`src/rtl/smp_loader_pkg.sv`:
```
// Shared constants and types for the sample-memory loader.
// The RAM bound is also used by the playback reader.
package smp_loader_pkg;

  localparam int         MAX_ADR_DEF     = 12586;
  localparam int         TIMEOUT_CYC_DEF = 2_000_000;
  localparam logic [7:0] SYNC_BYTE       = 8'hA5;

  typedef enum logic [2:0] {
    ST_IDLE,
    ST_LEN_H,
    ST_LEN_L,
    ST_DAT_L,
    ST_DAT_H,
    ST_CSUM
  } ld_state_e;

endpackage

```
`src/rtl/smp_loader_if.sv`:
```
// UART byte input and sample-RAM write / status bundle of the loader.
// The byte source is the master; the loader is the slave.
interface smp_loader_if;

  logic [7:0]  uart_in;
  logic        uart_rcv;
  logic [15:0] adr_ram;
  logic [15:0] data_ram;
  logic        we_ram;
  logic        load_active;
  logic        done;
  logic        err;
  logic [15:0] smp_count;

  modport master (
    output uart_in, uart_rcv,
    input  adr_ram, data_ram, we_ram, load_active, done, err, smp_count
  );

  modport slave (
    input  uart_in, uart_rcv,
    output adr_ram, data_ram, we_ram, load_active, done, err, smp_count
  );

endinterface

```
`src/rtl/smp_loader_timeout.sv`:
```
// Inter-byte watchdog: counts idle cycles while enabled, cleared by each byte.
// expire_o is high while the count sits at the limit and no byte is arriving.
module smp_loader_timeout
  import smp_loader_pkg::*;
#(
  parameter int TIMEOUT_CYC = TIMEOUT_CYC_DEF
) (
  input  logic clk,
  input  logic rst,
  input  logic en_i,
  input  logic clr_i,
  output logic expire_o
);

  localparam int            CW    = $clog2(TIMEOUT_CYC + 1);
  localparam logic [CW-1:0] LIMIT = CW'(TIMEOUT_CYC);

  logic [CW-1:0] cnt_q;

  always_ff @(posedge clk or negedge rst) begin
    if (!rst) begin
      cnt_q <= '0;
    end else if (!en_i || clr_i) begin
      cnt_q <= '0;
    end else if (cnt_q != LIMIT) begin
      cnt_q <= cnt_q + CW'(1);
    end
  end

  // A byte on the expiry cycle wins, so the clear masks the pulse.
  assign expire_o = en_i && !clr_i && (cnt_q == LIMIT);

endmodule

```
`src/rtl/smp_loader.sv`:
```
// Frame parser that assembles UART bytes into 16-bit samples and writes them
// sequentially into the playback sample RAM.
module smp_loader
  import smp_loader_pkg::*;
#(
  parameter int MAX_ADR     = MAX_ADR_DEF,
  parameter int TIMEOUT_CYC = TIMEOUT_CYC_DEF
) (
  input logic         clk,
  input logic         rst,
  smp_loader_if.slave bus
);

  localparam logic [16:0] MAX_LEN = 17'(MAX_ADR + 1);

  ld_state_e   state_q;
  logic [7:0]  len_h_q, lo_q, csum_q;
  logic [15:0] len_q, idx_q, adr_q, data_q, count_q;
  logic        we_q, active_q, done_q, err_q;
  logic [15:0] len_d, idx_d;
  logic [7:0]  csum_d;
  logic        expire;
  logic        timer_en;

  assign len_d    = {len_h_q, bus.uart_in};
  assign idx_d    = idx_q + 16'd1;
  assign csum_d   = csum_q + bus.uart_in;
  assign timer_en = (state_q != ST_IDLE);

  smp_loader_timeout #(.TIMEOUT_CYC(TIMEOUT_CYC)) u_timeout (
    .clk      (clk),
    .rst      (rst),
    .en_i     (timer_en),
    .clr_i    (bus.uart_rcv),
    .expire_o (expire)
  );

  always_ff @(posedge clk or negedge rst) begin
    if (!rst) begin
      state_q  <= ST_IDLE;
      len_h_q  <= '0;
      lo_q     <= '0;
      csum_q   <= '0;
      len_q    <= '0;
      idx_q    <= '0;
      adr_q    <= '0;
      data_q   <= '0;
      count_q  <= '0;
      we_q     <= 1'b0;
      active_q <= 1'b0;
      done_q   <= 1'b0;
      err_q    <= 1'b0;
    end else begin
      we_q   <= 1'b0;
      done_q <= 1'b0;
      err_q  <= 1'b0;
      if (bus.uart_rcv) begin
        case (state_q)
          ST_IDLE: begin
            if (bus.uart_in == SYNC_BYTE) begin
              state_q  <= ST_LEN_H;
              active_q <= 1'b1;
            end
          end
          ST_LEN_H: begin
            len_h_q <= bus.uart_in;
            state_q <= ST_LEN_L;
          end
          ST_LEN_L: begin
            if (len_d == 16'd0 || {1'b0, len_d} > MAX_LEN) begin
              err_q    <= 1'b1;
              active_q <= 1'b0;
              state_q  <= ST_IDLE;
            end else begin
              len_q   <= len_d;
              idx_q   <= '0;
              csum_q  <= '0;
              state_q <= ST_DAT_L;
            end
          end
          ST_DAT_L: begin
            lo_q    <= bus.uart_in;
            csum_q  <= csum_d;
            state_q <= ST_DAT_H;
          end
          // The write is registered here so it appears one cycle after the HI byte.
          ST_DAT_H: begin
            csum_q  <= csum_d;
            we_q    <= 1'b1;
            adr_q   <= idx_q;
            data_q  <= {bus.uart_in, lo_q};
            idx_q   <= idx_d;
            state_q <= (idx_d == len_q) ? ST_CSUM : ST_DAT_L;
          end
          ST_CSUM: begin
            if (bus.uart_in == csum_q) begin
              count_q <= len_q;
              done_q  <= 1'b1;
            end else begin
              err_q <= 1'b1;
            end
            active_q <= 1'b0;
            state_q  <= ST_IDLE;
          end
          default: begin
            active_q <= 1'b0;
            state_q  <= ST_IDLE;
          end
        endcase
      end else if (expire) begin
        err_q    <= 1'b1;
        active_q <= 1'b0;
        state_q  <= ST_IDLE;
      end
    end
  end

  assign bus.adr_ram     = adr_q;
  assign bus.data_ram    = data_q;
  assign bus.we_ram      = we_q;
  assign bus.load_active = active_q;
  assign bus.done        = done_q;
  assign bus.err         = err_q;
  assign bus.smp_count   = count_q;

endmodule

```
`src/flat_wrapper.sv`:
```
// flat-port wrapper written by rule: the top's interface ports become plain ports
module smp_loader_flat import smp_loader_pkg::*;
#(
  parameter int MAX_ADR     = MAX_ADR_DEF,
  parameter int TIMEOUT_CYC = TIMEOUT_CYC_DEF
)
  (clk, rst, bus_uart_in, bus_uart_rcv, bus_adr_ram, bus_data_ram, bus_we_ram, bus_load_active, bus_done, bus_err, bus_smp_count);
  smp_loader_if bus_i ();
  input logic clk;
  input logic rst;
  input wire logic [$bits(bus_i.uart_in)-1:0] bus_uart_in;
  input wire logic [$bits(bus_i.uart_rcv)-1:0] bus_uart_rcv;
  output wire logic [$bits(bus_i.adr_ram)-1:0] bus_adr_ram;
  output wire logic [$bits(bus_i.data_ram)-1:0] bus_data_ram;
  output wire logic [$bits(bus_i.we_ram)-1:0] bus_we_ram;
  output wire logic [$bits(bus_i.load_active)-1:0] bus_load_active;
  output wire logic [$bits(bus_i.done)-1:0] bus_done;
  output wire logic [$bits(bus_i.err)-1:0] bus_err;
  output wire logic [$bits(bus_i.smp_count)-1:0] bus_smp_count;
  assign bus_i.uart_in = bus_uart_in;
  assign bus_i.uart_rcv = bus_uart_rcv;
  assign bus_adr_ram = bus_i.adr_ram;
  assign bus_data_ram = bus_i.data_ram;
  assign bus_we_ram = bus_i.we_ram;
  assign bus_load_active = bus_i.load_active;
  assign bus_done = bus_i.done;
  assign bus_err = bus_i.err;
  assign bus_smp_count = bus_i.smp_count;
  smp_loader #(.MAX_ADR(MAX_ADR), .TIMEOUT_CYC(TIMEOUT_CYC)) u_core (.clk(clk), .rst(rst), .bus(bus_i));
endmodule
```
`config.mk`:
```
export PLATFORM = ihp-sg13g2
export DESIGN_NAME = smp_loader_flat
export DESIGN_NICKNAME = d
export VERILOG_FILES = /design/src/rtl/smp_loader_pkg.sv /design/src/rtl/smp_loader_if.sv /design/src/rtl/smp_loader_timeout.sv /design/src/rtl/smp_loader.sv /design/src/flat_wrapper.sv
export SDC_FILE = /design/constraint.sdc
export NUM_CORES = 1
export LEC_CHECK = 0
export ABC_CLOCK_PERIOD_IN_PS = 1460
export CAP_MARGIN = 5
export CORE_MARGIN = 30
export CORE_UTILIZATION = 35
export CTS_CLUSTER_DIAMETER = 60
export DETAILED_ROUTE_END_ITERATION = 7
export DONT_BUFFER_PORTS = 1
export HOLD_SLACK_MARGIN = 0.08
export PLACE_DENSITY = 0.49
export RECOVER_POWER = 50
export SYNTH_ARGS = -nofsm -noshare
export SYNTH_HDL_FRONTEND = slang
export SYNTH_HIERARCHICAL = 1
export SYNTH_SLANG_ARGS = --single-unit
```
`constraint.sdc`:
```
create_clock -name clk -period 1.46 [get_ports clk]
set_input_delay 0.292 -clock clk [delete_from_list [all_inputs] [get_ports clk]]
set_output_delay 0.292 -clock clk [all_outputs]
set_load 0.1 [all_outputs]
```
==> results.yml, run 1 <==
run_status:
  status: "finished with violations"
  violations: "max-fanout violations"
yosys:
  ys_types: 31
  synth_nets: 657
  avgSynthCellArea_um2: 18.5
  synth_seq_cells: 132
  ys_seq_area_frac: 0.541
  synth.cell_area_um2: 11900
  syn_inst: 646
  yosys_warnings: 5
floorplanning:
  die-area_um2: 59900
  core_area_um2: 33400
  ios: 63
  die_w_um: 245
  die_y_um: 245
  rows: 48
  initial_core_util: 0.357
  well_tap_count: 0
clock_network:
  clockBufferDepth: 3
  cts_buffers: 49
  tritoncts: "built"
  cts_sinks: 132
  clock-root-buffer: "buf_8"
  insertion_delay_ns: 0.37
  clkSlewWorstSetupHoldPaths_ns: 0.02
  htree_levels: 5
critical_path:
  crit_path_max_fanout: 5
  critPathMostFrequentCell: "nand4_1"
  max_stage_delay_ns: 0.19
  crit_chain: "nand4_1 > buf_4 > nor3_2 > mux2_1 > nor4_1 > nand4_1 > o21ai_1 > a21o_1"
  worstPathArrival_ns: 1.70
  crit_slowest_cell: "mux2_1"
  worst-path-buf-inv: 1
  start_kind: "flop"
  path_class: "flop to flop"
  cp-end-kind: "flop"
  crit_family: "simple AND/OR/NAND/NOR gates"
  worstPathRequired_ns: 1.71
power_and_ir_drop:
  p_int_uw: 9880
  p_total_uw: 12900
  seqPwrFrac: 0.533
  power.switching_uw: 2990
  p_leak_uw: 1.30
  peakVddDrop_mv: 11.3
  p_comb_frac: 0.112
  power_density_nw_per_um2: 914
  swShare: 0.233
  clkPwrFrac: 0.356
final_layout:
  final_nets: 769
  final_layout_size_suffix_gt1_frac: 0.124
  layout_common_cells: "dfrbpq_1, buf_1, mux2_1"
  synthToLayoutAreaGrowth_pct: 18.0
  layoutNonFillerInstCount: 760
  final_common_cell: "dfrbpq_1"
  final_area_um2: 14100
  diodes: 0
global_routing:
  gr-total-overflow: 0
  antenna_found_initial: 1
  grt_pass1_wl_um: 36800
  grt_pass1_vias: 5111
  grt_use_total: 0.0549
  grt_max_degree: 133
sta:
  setup_viol: 0
  finalClockSkew_ns: 0.00727
  tightest_slew_ns: 0.475
  drv_fanout: 1
  slew_headroom: 0.811
  maxSlewViolCount: 0
  hold_viol: 0
  grt_setup_unrepaired: "true"
  min_period_over_period: 0.992
  setup_slack_ns: 0.0111
  clock.fmax_mhz: 690
  timing.hold.ws_ns: 0.0407
  fin_crit_ns: 1.45
hold_path:
  worstHoldPathType: "input port to async pin"
drt:
  num_vias: 5015
  ant_nets: 0
  drc: 0
  vias_per_cell: 6.60
  wirelength_um: 24300
  drtIter0Drc: 236
  wl_per_cell_um: 32.0
  drt_pass1_iterations: 4
place:
  dp_hpwl_um: 17100
  post-place-ws_ns: -0.0361
  place_area_um2: 12200
  gp_congestion: 0.486
  dp.cells: 682
  portBuffers: 0
job:
  drv_cap: 0
what timing repair did:
action                                  in CTS  in global routing
cloned                                       0                  0
setup buffers                                3                 13
gates resized for setup                      1                 22
endpoints found under the setup margin       2                 61
endpoints found under the hold margin       21                  0
hold buffers                                 9                  0
pin swaps                                    7                 25
routing by layer:
| metal | part of all wire | routed length, um | global-route usage | vias up |
|---|---|---|---|---|
| Metal2 | 0.52 | 12800 | 0.137 | 2344 |
| Metal1 | - | - | - | 2575 |
| Metal5 | 0.00070 | 17 | 0 | - |
| Metal4 | 0.026 | 621 | 0.000663 | 2 |
| Metal3 | 0.45 | 10900 | 0.0875 | 94 |
power by group through the flow:
stage | registers, uW | logic [uW] | clock network [uW]
final | 6860 | 1440 | 4580
after global routing | 6940 | 1590 | 4800
after CTS | 6870 | 1380 | 4640
after detailed placement | 6910 | 1350 | 0
after global placement | 6900 | 1340 | 0
after floorplan | 6760 | 1070 | 0
worst paths after layout:
kind                                  startpoint                      end  slack (ns)  cells past startpoint
worst min-delay path                         rst           u_core/lo_q[5]        0.04                      0
max in group asynchronous                    rst  u_core/bus.data_ram[10]        1.33                      0
worst max-delay path             u_core/idx_q[3]        u_core/state_q[2]        0.01                      8
worst min register to register  u_core/len_q[15]         u_core/len_q[15]        0.30                      1
min in group clk                    bus_uart_rcv        u_core/state_q[0]        0.11                      2
worst max register to register   u_core/idx_q[3]        u_core/state_q[2]        0.01                      8
logic make-up (layout without fill, tap and decap cells):
group                     Yosys count  after routing  synth area share
xor gates and xnor gates           38             38            0.0462
DFF                               132            132             0.541
AOI/OAI and AO/OA                  99             99            0.0799
buffers and inverters              74            188            0.0483
and+or+nand+nor                   232            232             0.176
muxes                              71             71             0.108
Yosys cell counts:
cell        n  area, um2
dfrbpq_1  132       6470
mux2_1     71       1290
o21ai_1    56        508
nor2_1     51        370
nand2_1    50        363
a21oi_1    28        254
buf_1      27        196
inv_1      26        142
xnor2_1    25        363
nand3_1    22        200
nor3_1     18        163
buf_2      17        154
nor4_1     17        185
nand4_1    15        163
xor2_1     13        189
nand2b_1   12        109
and2_1     11       99.8
a21o_1      8        102
or2_1       7       63.5
and3_1      6       76.2
nor2b_1     6       54.4
and4_1      5       72.6
a221oi_1    4       58.1
a22oi_1     3       32.5
buf_8       3       70.8
nand3b_1    3       38.1
nor4_2      3       65.3
or3_1       3       38.1
or4_1       2       29.0
buf_4       1       14.5
nor3_2      1       16.3
flip-flops by register name (all words and copies together) (netlist names), 3 cells and up:
signal	flops
u_core/bus.adr_ram	16
u_core/bus.data_ram	16
u_core/bus.smp_count	16
u_core/csum_q	8
u_core/idx_q	16
u_core/len_h_q	8
u_core/len_q	16
u_core/lo_q	8
u_core/state_q	3
u_core/u_timeout/cnt_q	21
final cells by class:
| type | instances | area [um2] |
|---|---|---|
| Sequential cell | 132 | 6470 |
| Inverter | 26 | 142 |
| Multi-Input combinational cell | 440 | 4990 |
| Clock buffer | 49 | 1500 |
| Fill cell | 1997 | 19300 |
| Clock inverter | 4 | 21.8 |
| Timing Repair Buffer | 109 | 962 |
stage by stage:
stage / util / setup TNS (ns)
2_1_floorplan: - / -0.00931
3_3_place_gp: 0.365 / -0.170
3_5_place_dp: 0.365 / -0.0797
4_1_cts: 0.416 / -0.0127
5_1_grt: 0.421 / -0.170
6_report: 0.421 / 0
Note: power is estimated with default switching activity, not from simulation.
==> inputs of run 2 (changes only) <==
--- a/config.mk
+++ b/config.mk
@@ -5,15 +5,17 @@
 export SDC_FILE = /design/constraint.sdc
 export NUM_CORES = 1
 export LEC_CHECK = 0
+export ABC_AREA = 1
 export ABC_CLOCK_PERIOD_IN_PS = 1460
 export CAP_MARGIN = 5
 export CORE_MARGIN = 30
 export CORE_UTILIZATION = 35
 export CTS_CLUSTER_DIAMETER = 60
+export CTS_CLUSTER_SIZE = 4
 export DETAILED_ROUTE_END_ITERATION = 7
 export DONT_BUFFER_PORTS = 1
 export HOLD_SLACK_MARGIN = 0.08
-export PLACE_DENSITY = 0.49
+export PLACE_DENSITY = 0.5
 export RECOVER_POWER = 50
 export SYNTH_ARGS = -nofsm -noshare
 export SYNTH_HDL_FRONTEND = slang
==> run 2 against run 1 <==
The run ends with max-fanout violations, negative setup slack unresolved. Wire length fell by 9.9%. Via count fell by 2.6%. Synthesized area fell by 6.2%. Global-route usage fell by 0.38 points. Die area fell by 4.7%. Combinational power rose by 23%. Sequential cell count did not move. Clock power barely moved. Setup slack got worse by 0.17 ns. Clock-buffer cell count rose by 1. Critical endpoint is now u_core/state_q[1]. Highest routed layer is now Metal4.
==> results.yml, run 2 <==
floorplanning:
  die_w_um: 239
  initial_core_util: 0.353
  die_y_um: 239
  die-area_um2: 57100
  rows: 47
  ios: 63
  well_tap_count: 0
  core_area_um2: 31700
place:
  place_area_um2: 11800
  portBuffers: 0
  post-place-ws_ns: -0.179
  gp_congestion: 0.505
  dp_hpwl_um: 15700
critical_path:
  max_stage_delay_ns: 0.20
  crit_path_max_fanout: 4
  crit_slowest_cell: "dfrbpq_2"
  startpoint: "u_core/idx_q[0]"
  worstPathRequired_ns: 1.70
  cp-end-kind: "flop"
  worstPathArrival_ns: 1.86
  crit_chain: "nand3_1 > nor3_2 > nand4_1 > nor3_2 > buf_2 > xnor2_1 > xnor2_1 > nor2_2 > nand3_1 > nor2b_2 > nand3_1 > nand2_1 > nand3_1"
  crit_family: "simple AND/OR/NAND/NOR gates"
  worst-path-buf-inv: 1
  start_kind: "flop"
  r2r-start: "u_core/idx_q[0]"
  critPathMostFrequentCell: "nand3_1"
  path_class: "flop to flop"
sta:
  hold_viol: 0
  maxSlewViolCount: 0
  min_period_over_period: 1.11
  timing.setup.tns_ns: -0.494
  timing.hold.ws_ns: 0.0446
  clock.fmax_mhz: 617
  setup_viol: 6
  grt_setup_unrepaired: "true"
  fin_crit_ns: 1.62
  setup_slack_ns: -0.160
  tightest_slew_ns: 0.495
  slew_headroom: 0.802
  drv_fanout: 1
  finalClockSkew_ns: 0.00550
clock_network:
  insertion_delay_ns: 0.37
  clock-root-buffer: "buf_8"
  tritoncts: "built"
  cts_buffers: 49
  htree_levels: 5
  clockBufferDepth: 3
  cts_sinks: 132
  clkSlewWorstSetupHoldPaths_ns: 0.03
yosys:
  synth_xor_area_frac: 0.0337
  synth_mux_area_frac: 0.00486
  yosys.area_share.simple: 0.227
  synth_seq_cells: 132
  netlist.area_leader.share: 0.577
  ys_types: 31
  syn_inst: 692
  synth.cell_area_um2: 11200
  yosysMostFrequentCell: "nand2_1"
  avgSynthCellArea_um2: 16.2
  ys_seq_area_frac: 0.577
  synth_comb_area_leader: "simple AND/OR/NAND/NOR gates"
  synth_commonest_cells: "nand2_1, dfrbpq_1, o21ai_1, inv_1, nor2_1"
  synth.largest_area_cell: "dfrbpq_1"
  synth_compound_area_frac: 0.0931
  yosys_warnings: 5
  synth.area.top_cells: "dfrbpq_1, nand2_1, o21ai_1, inv_1, nor2_1"
  synthFlopType: "dfrbpq_1"
  synth_nets: 703
final_layout:
  final_common_cell: "nand2_1"
  layout_common_cells: "nand2_1, dfrbpq_1, buf_1, o21ai_1, inv_1"
  regMostFlops: "u_core/u_timeout/cnt_q"
  synthToLayoutAreaGrowth_pct: 21.4
  diodes: 0
  final_nets: 853
  final_area_um2: 13600
  fillers: 1948
  largest_reg_flops: 21
  final_layout_size_suffix_gt1_frac: 0.134
global_routing:
  grt_max_degree: 133
  grt_pass1_vias: 5110
  grt_use_total: 0.0511
  grt_pass1_wl_um: 33900
  antenna_found_initial: 0
  gr-total-overflow: 0
drt:
  drtIter0Drc: 148
  wl_per_cell_um: 26.0
  drt_pass1_iterations: 4
  wl_metal3_um: 10900
  vias_per_cell: 5.78
  drc: 0
  wirelength_um: 21900
  ant_nets: 0
  num_vias: 4883
  wl_metal4_um: 157
  wl_metal2_um: 10900
power_and_ir_drop:
  power_density_nw_per_um2: 1000
  p_total_uw: 13600
  p_leak_uw: 1.21
  peakVddDrop_mv: 28.0
hold_path:
  worstHoldPathType: "input port to async pin"
run_status:
  status: "finished with violations"
  violations: "max-fanout violations, negative setup slack"
job:
  drv_cap: 0
-- run 2: changes by cell type in the layout (fill, tap and decap cells not counted), moves of 8 or more --
cell,before,now
o21ai_1,56,103
nand2b_1,12,4
nand2_2,1,15
nor2_1,48,39
mux2_1,71,3
and2_1,10,1
inv_1,30,81
a21oi_1,25,6
nand2_1,49,162
buf_1,77,103
-- run 2: path summary, 6_finish.rpt --
kind                                                 end  slack, ns  depth (start not counted)
worst max-delay path                   u_core/state_q[1]      -0.16                         13
worst min-delay path              u_core/bus.data_ram[2]       0.04                          0
worst max register to register         u_core/state_q[1]      -0.16                         13
worst min register to register  u_core/bus.smp_count[14]       0.29                          2
max in group asynchronous              u_core/len_h_q[6]       1.27                          0
min in group clk                       u_core/len_h_q[1]       0.10                          2
-- run 2: kinds of logic (layout without fill, tap and decap cells) --
logic type,Yosys count,after routing
xor gates and xnor gates,26,26
muxes,3,3
and+or+nand+nor,309,309
AOI/OAI and AO/OA,114,114
DFF,132,132
buffers and inverters,108,261
-- run 2: report_power, final --
part / internal (uW) / switching [uW]
Combinational: 740 / 1030
Sequential: 6110 / 1190
Clock: 3260 / 1310
-- run 2: what timing repair did --
| item | in CTS | in global routing |
|---|---|---|
| setup endpoints to repair | 3 | 21 |
| pin swaps | 0 | 11 |
| hold buffers | 8 | 0 |
| resized for setup | 3 | 22 |
| setup buffers | 0 | 10 |
| endpoints found under the hold margin | 16 | 0 |
-- run 2: stage by stage --
| stage | utilization | cells |
|---|---|---|
| 2_1_floorplan | - | 692 |
| 4_1_cts | 0.425 | 835 |
| 5_1_grt | 0.429 | 845 |
| 3_5_place_dp | 0.372 | 773 |
| 3_3_place_gp | 0.372 | 773 |
| 6_report | 0.429 | 845 |
-- run 2: area by class of cell --
type,count,area (um2),share of cell area
Sequential cell,132,6480,0.476
Multi-Input combinational cell,452,4090,0.301
Clock buffer,50,1510,0.111
Timing Repair Buffer,126,1050,0.0769
Inverter,81,452,0.0332
Clock inverter,4,21.8,0.00160
-- run 2: worst register-to-register path, stage delays in order, from the launching register on --
cell	delay [ns]
dfrbpq_2	0.20
nand3_1	0.12
nor3_2	0.12
nand4_1	0.16
nor3_2	0.13
buf_2	0.12
xnor2_1	0.12
xnor2_1	0.10
nor2_2	0.06
nand3_1	0.10
nor2b_2	0.07
nand3_1	0.08
nand2_1	0.05
nand3_1	0.07
-- run 2: metal layers --
layer / up-vias / part of all wire / global-route usage
Metal4: 0 / 0.0072 / 0
Metal3: 29 / 0.50 / 0.0949
Metal2: 2210 / 0.50 / 0.111
Metal1: 2644 / - / -
Metal5: - / 0 / 0
==> inputs of run 3 (changes only) <==
--- a/config.mk
+++ b/config.mk
@@ -8,6 +8,8 @@
 export ABC_AREA = 1
 export ABC_CLOCK_PERIOD_IN_PS = 1460
 export CAP_MARGIN = 5
+export CELL_PAD_IN_SITES_DETAIL_PLACEMENT = 1
+export CELL_PAD_IN_SITES_GLOBAL_PLACEMENT = 1
 export CORE_MARGIN = 30
 export CORE_UTILIZATION = 35
 export CTS_CLUSTER_DIAMETER = 60
@@ -15,7 +17,7 @@
 export DETAILED_ROUTE_END_ITERATION = 7
 export DONT_BUFFER_PORTS = 1
 export HOLD_SLACK_MARGIN = 0.08
-export PLACE_DENSITY = 0.5
+export PLACE_DENSITY = 0.6
 export RECOVER_POWER = 50
 export SYNTH_ARGS = -nofsm -noshare
 export SYNTH_HDL_FRONTEND = slang
==> run 3 against run 2 <==
The run still ends with max-fanout violations, negative setup slack unresolved. Cell count is 3.4% higher. Sequential cell count unchanged. Global-route usage increased by 0.74 points. Clock-buffer cell count unchanged. Clock skew barely moved. Highest routed layer is now Metal5. Critical path depth is the same. Via count up 7.1%. Sequential share of layout area shrank 1.1 points. Wire length up 17%. Worst hold slack better by 0.0033 ns. First-iteration DRC count is 28% higher.
==> results.yml, run 3 (synthesis results as in run 2) <==
critical_path:
  worstPathArrival_ns: 1.92
  crit_slowest_cell: "dfrbpq_2"
  crit_chain: "inv_1 > nor3_2 > nand4_1 > nor3_2 > nand4_1 > buf_4 > nor2_1 > nand2_1 > nand2_1 > nand2_1 > xnor2_1 > nand4_1 > nand3_1"
  worst-path-buf-inv: 2
  r2r.worst_path.cells: 13
  worstPathRequired_ns: 1.71
  cp-end-kind: "flop"
  path_class: "flop to flop"
  crit_family: "simple AND/OR/NAND/NOR gates"
  max_stage_delay_ns: 0.20
  crit_path_max_fanout: 4
  cp.depth: 13
  start_kind: "flop"
drt:
  top_layer_used: "Metal5"
  wirelength_um: 25700
  drt_pass1_iterations: 4
  num_vias: 5229
  drtIter0Drc: 189
  vias_per_cell: 5.98
  wl_per_cell_um: 29.4
  drc: 0
  wl_metal2_um: 13500
  wl_metal4_um: 283
  ant_nets: 0
  wl_metal3_um: 12000
clock_network:
  insertion_delay_ns: 0.37
  htree_levels: 5
  cts_buffers: 49
  cts_sinks: 132
  tritoncts: "built"
  clkSlewWorstSetupHoldPaths_ns: 0.03
  clock-root-buffer: "buf_8"
  clockBufferDepth: 3
power_and_ir_drop:
  p_leak_uw: 1.12
  peakVddDrop_mv: 28.6
  power_density_nw_per_um2: 1000
sta:
  finalClockSkew_ns: 0.00523
  fin_crit_ns: 1.67
  slew_headroom: 0.810
  min_period_over_period: 1.15
  tightest_slew_ns: 0.475
  setup_viol: 6
  setup_slack_ns: -0.213
  timing.setup.tns_ns: -0.717
  clock.fmax_mhz: 598
  maxSlewViolCount: 0
  drv_fanout: 2
  timing.hold.ws_ns: 0.0479
  grt_setup_unrepaired: "true"
  hold_viol: 0
run_status:
  status: "finished with violations"
  violations: "max-fanout violations, negative setup slack"
floorplanning:
  initial_core_util: 0.353
  die-area_um2: 57100
  core_area_um2: 31700
  well_tap_count: 0
  ios: 63
  die_w_um: 239
  rows: 47
  die_y_um: 239
final_layout:
  layout_common_cells: "nand2_1, buf_1, dfrbpq_1"
  regMostFlops: "u_core/u_timeout/cnt_q"
  fillers: 2170
  final_nets: 882
  final_common_cell: "nand2_1"
  final_layout_size_suffix_gt1_frac: 0.157
  largest_reg_flops: 21
  diodes: 0
  synthToLayoutAreaGrowth_pct: 24.5
job:
  drv_cap: 0
global_routing:
  grt_pass1_wl_um: 38200
  grt_pass1_vias: 5426
  gr-total-overflow: 0
  grt_max_degree: 133
  antenna_found_initial: 0
  grt_use_total: 0.0585
hold_path:
  worstHoldPathType: "input port to async pin"
place:
  gp_congestion: 0.517
  dp_hpwl_um: 18100
  portBuffers: 0
==> run 3: changes by cell type in the layout (fill, tap and decap cells not counted), sizes merged <==
| cell | previous run | this run |
|---|---|---|
| dlygate4sd2 | 0 | 1 |
| buf | 168 | 195 |
| dlygate4sd3 | 8 | 9 |
==> run 3: timing repair <==
item / in CTS / in global routing
endpoints found under the setup margin: 3 / 28
setup buffers: 11 / 25
hold endpoints to repair: 19 / 10
gates resized for setup: 4 / 45
pin swaps: 7 / 24
hold buffers: 9 / 1
==> run 3: path summary, 6_finish.rpt <==
check	to	startpoint	slack, ns
setup / recovery	u_core/state_q[2]	u_core/idx_q[2]	-0.21
hold / removal	u_core/lo_q[4]	rst	0.05
setup reg to reg	u_core/state_q[2]	u_core/idx_q[2]	-0.21
hold reg to reg	u_core/u_timeout/cnt_q[0]	u_core/u_timeout/cnt_q[0]	0.27
max in group asynchronous	u_core/lo_q[3]	rst	0.78
min in group clk	u_core/len_h_q[7]	bus_uart_in[7]	0.10
==> run 3: cell type report <==
type / count / area, um2 / share of cell area
sequential: 132 / 6490 / 0.465
clock inverter: 4 / 21.8 / 0.00156
timing repair buffer: 155 / 1340 / 0.0957
inverter: 81 / 452 / 0.0324
multi-input combinational: 452 / 4140 / 0.297
clock buffer: 50 / 1510 / 0.108
==> run 3: where the power goes <==
group          total [uW]  internal (uW)  switching, uW
logic                2020            829           1190
registers            7320           6110           1210
clock network        4620           3260           1360
total               14000          10200           3760
==> run 3: per-stage QoR <==
stage | std cells | worst slack [ns] | power [uW] | cell area, um2 | utilization
after detailed placement | 775 | -0.258 | 9200 | 11800 | 0.373
after floorplan | 692 | -0.124 | 8480 | 11300 | -
after global routing | 874 | -0.374 | 14500 | 14000 | 0.440
after CTS | 849 | -0.243 | 13900 | 13600 | 0.429
after global placement | 775 | -0.151 | 9120 | 11800 | 0.373
final | 874 | -0.213 | 14000 | 14000 | 0.440
==> run 3: metal layers <==
metal / global-route usage / vias up
Metal1: - / 2708
Metal2: 0.139 / 2460
Metal3: 0.0992 / 59
Metal4: 0 / 2
Metal5: 0 / -
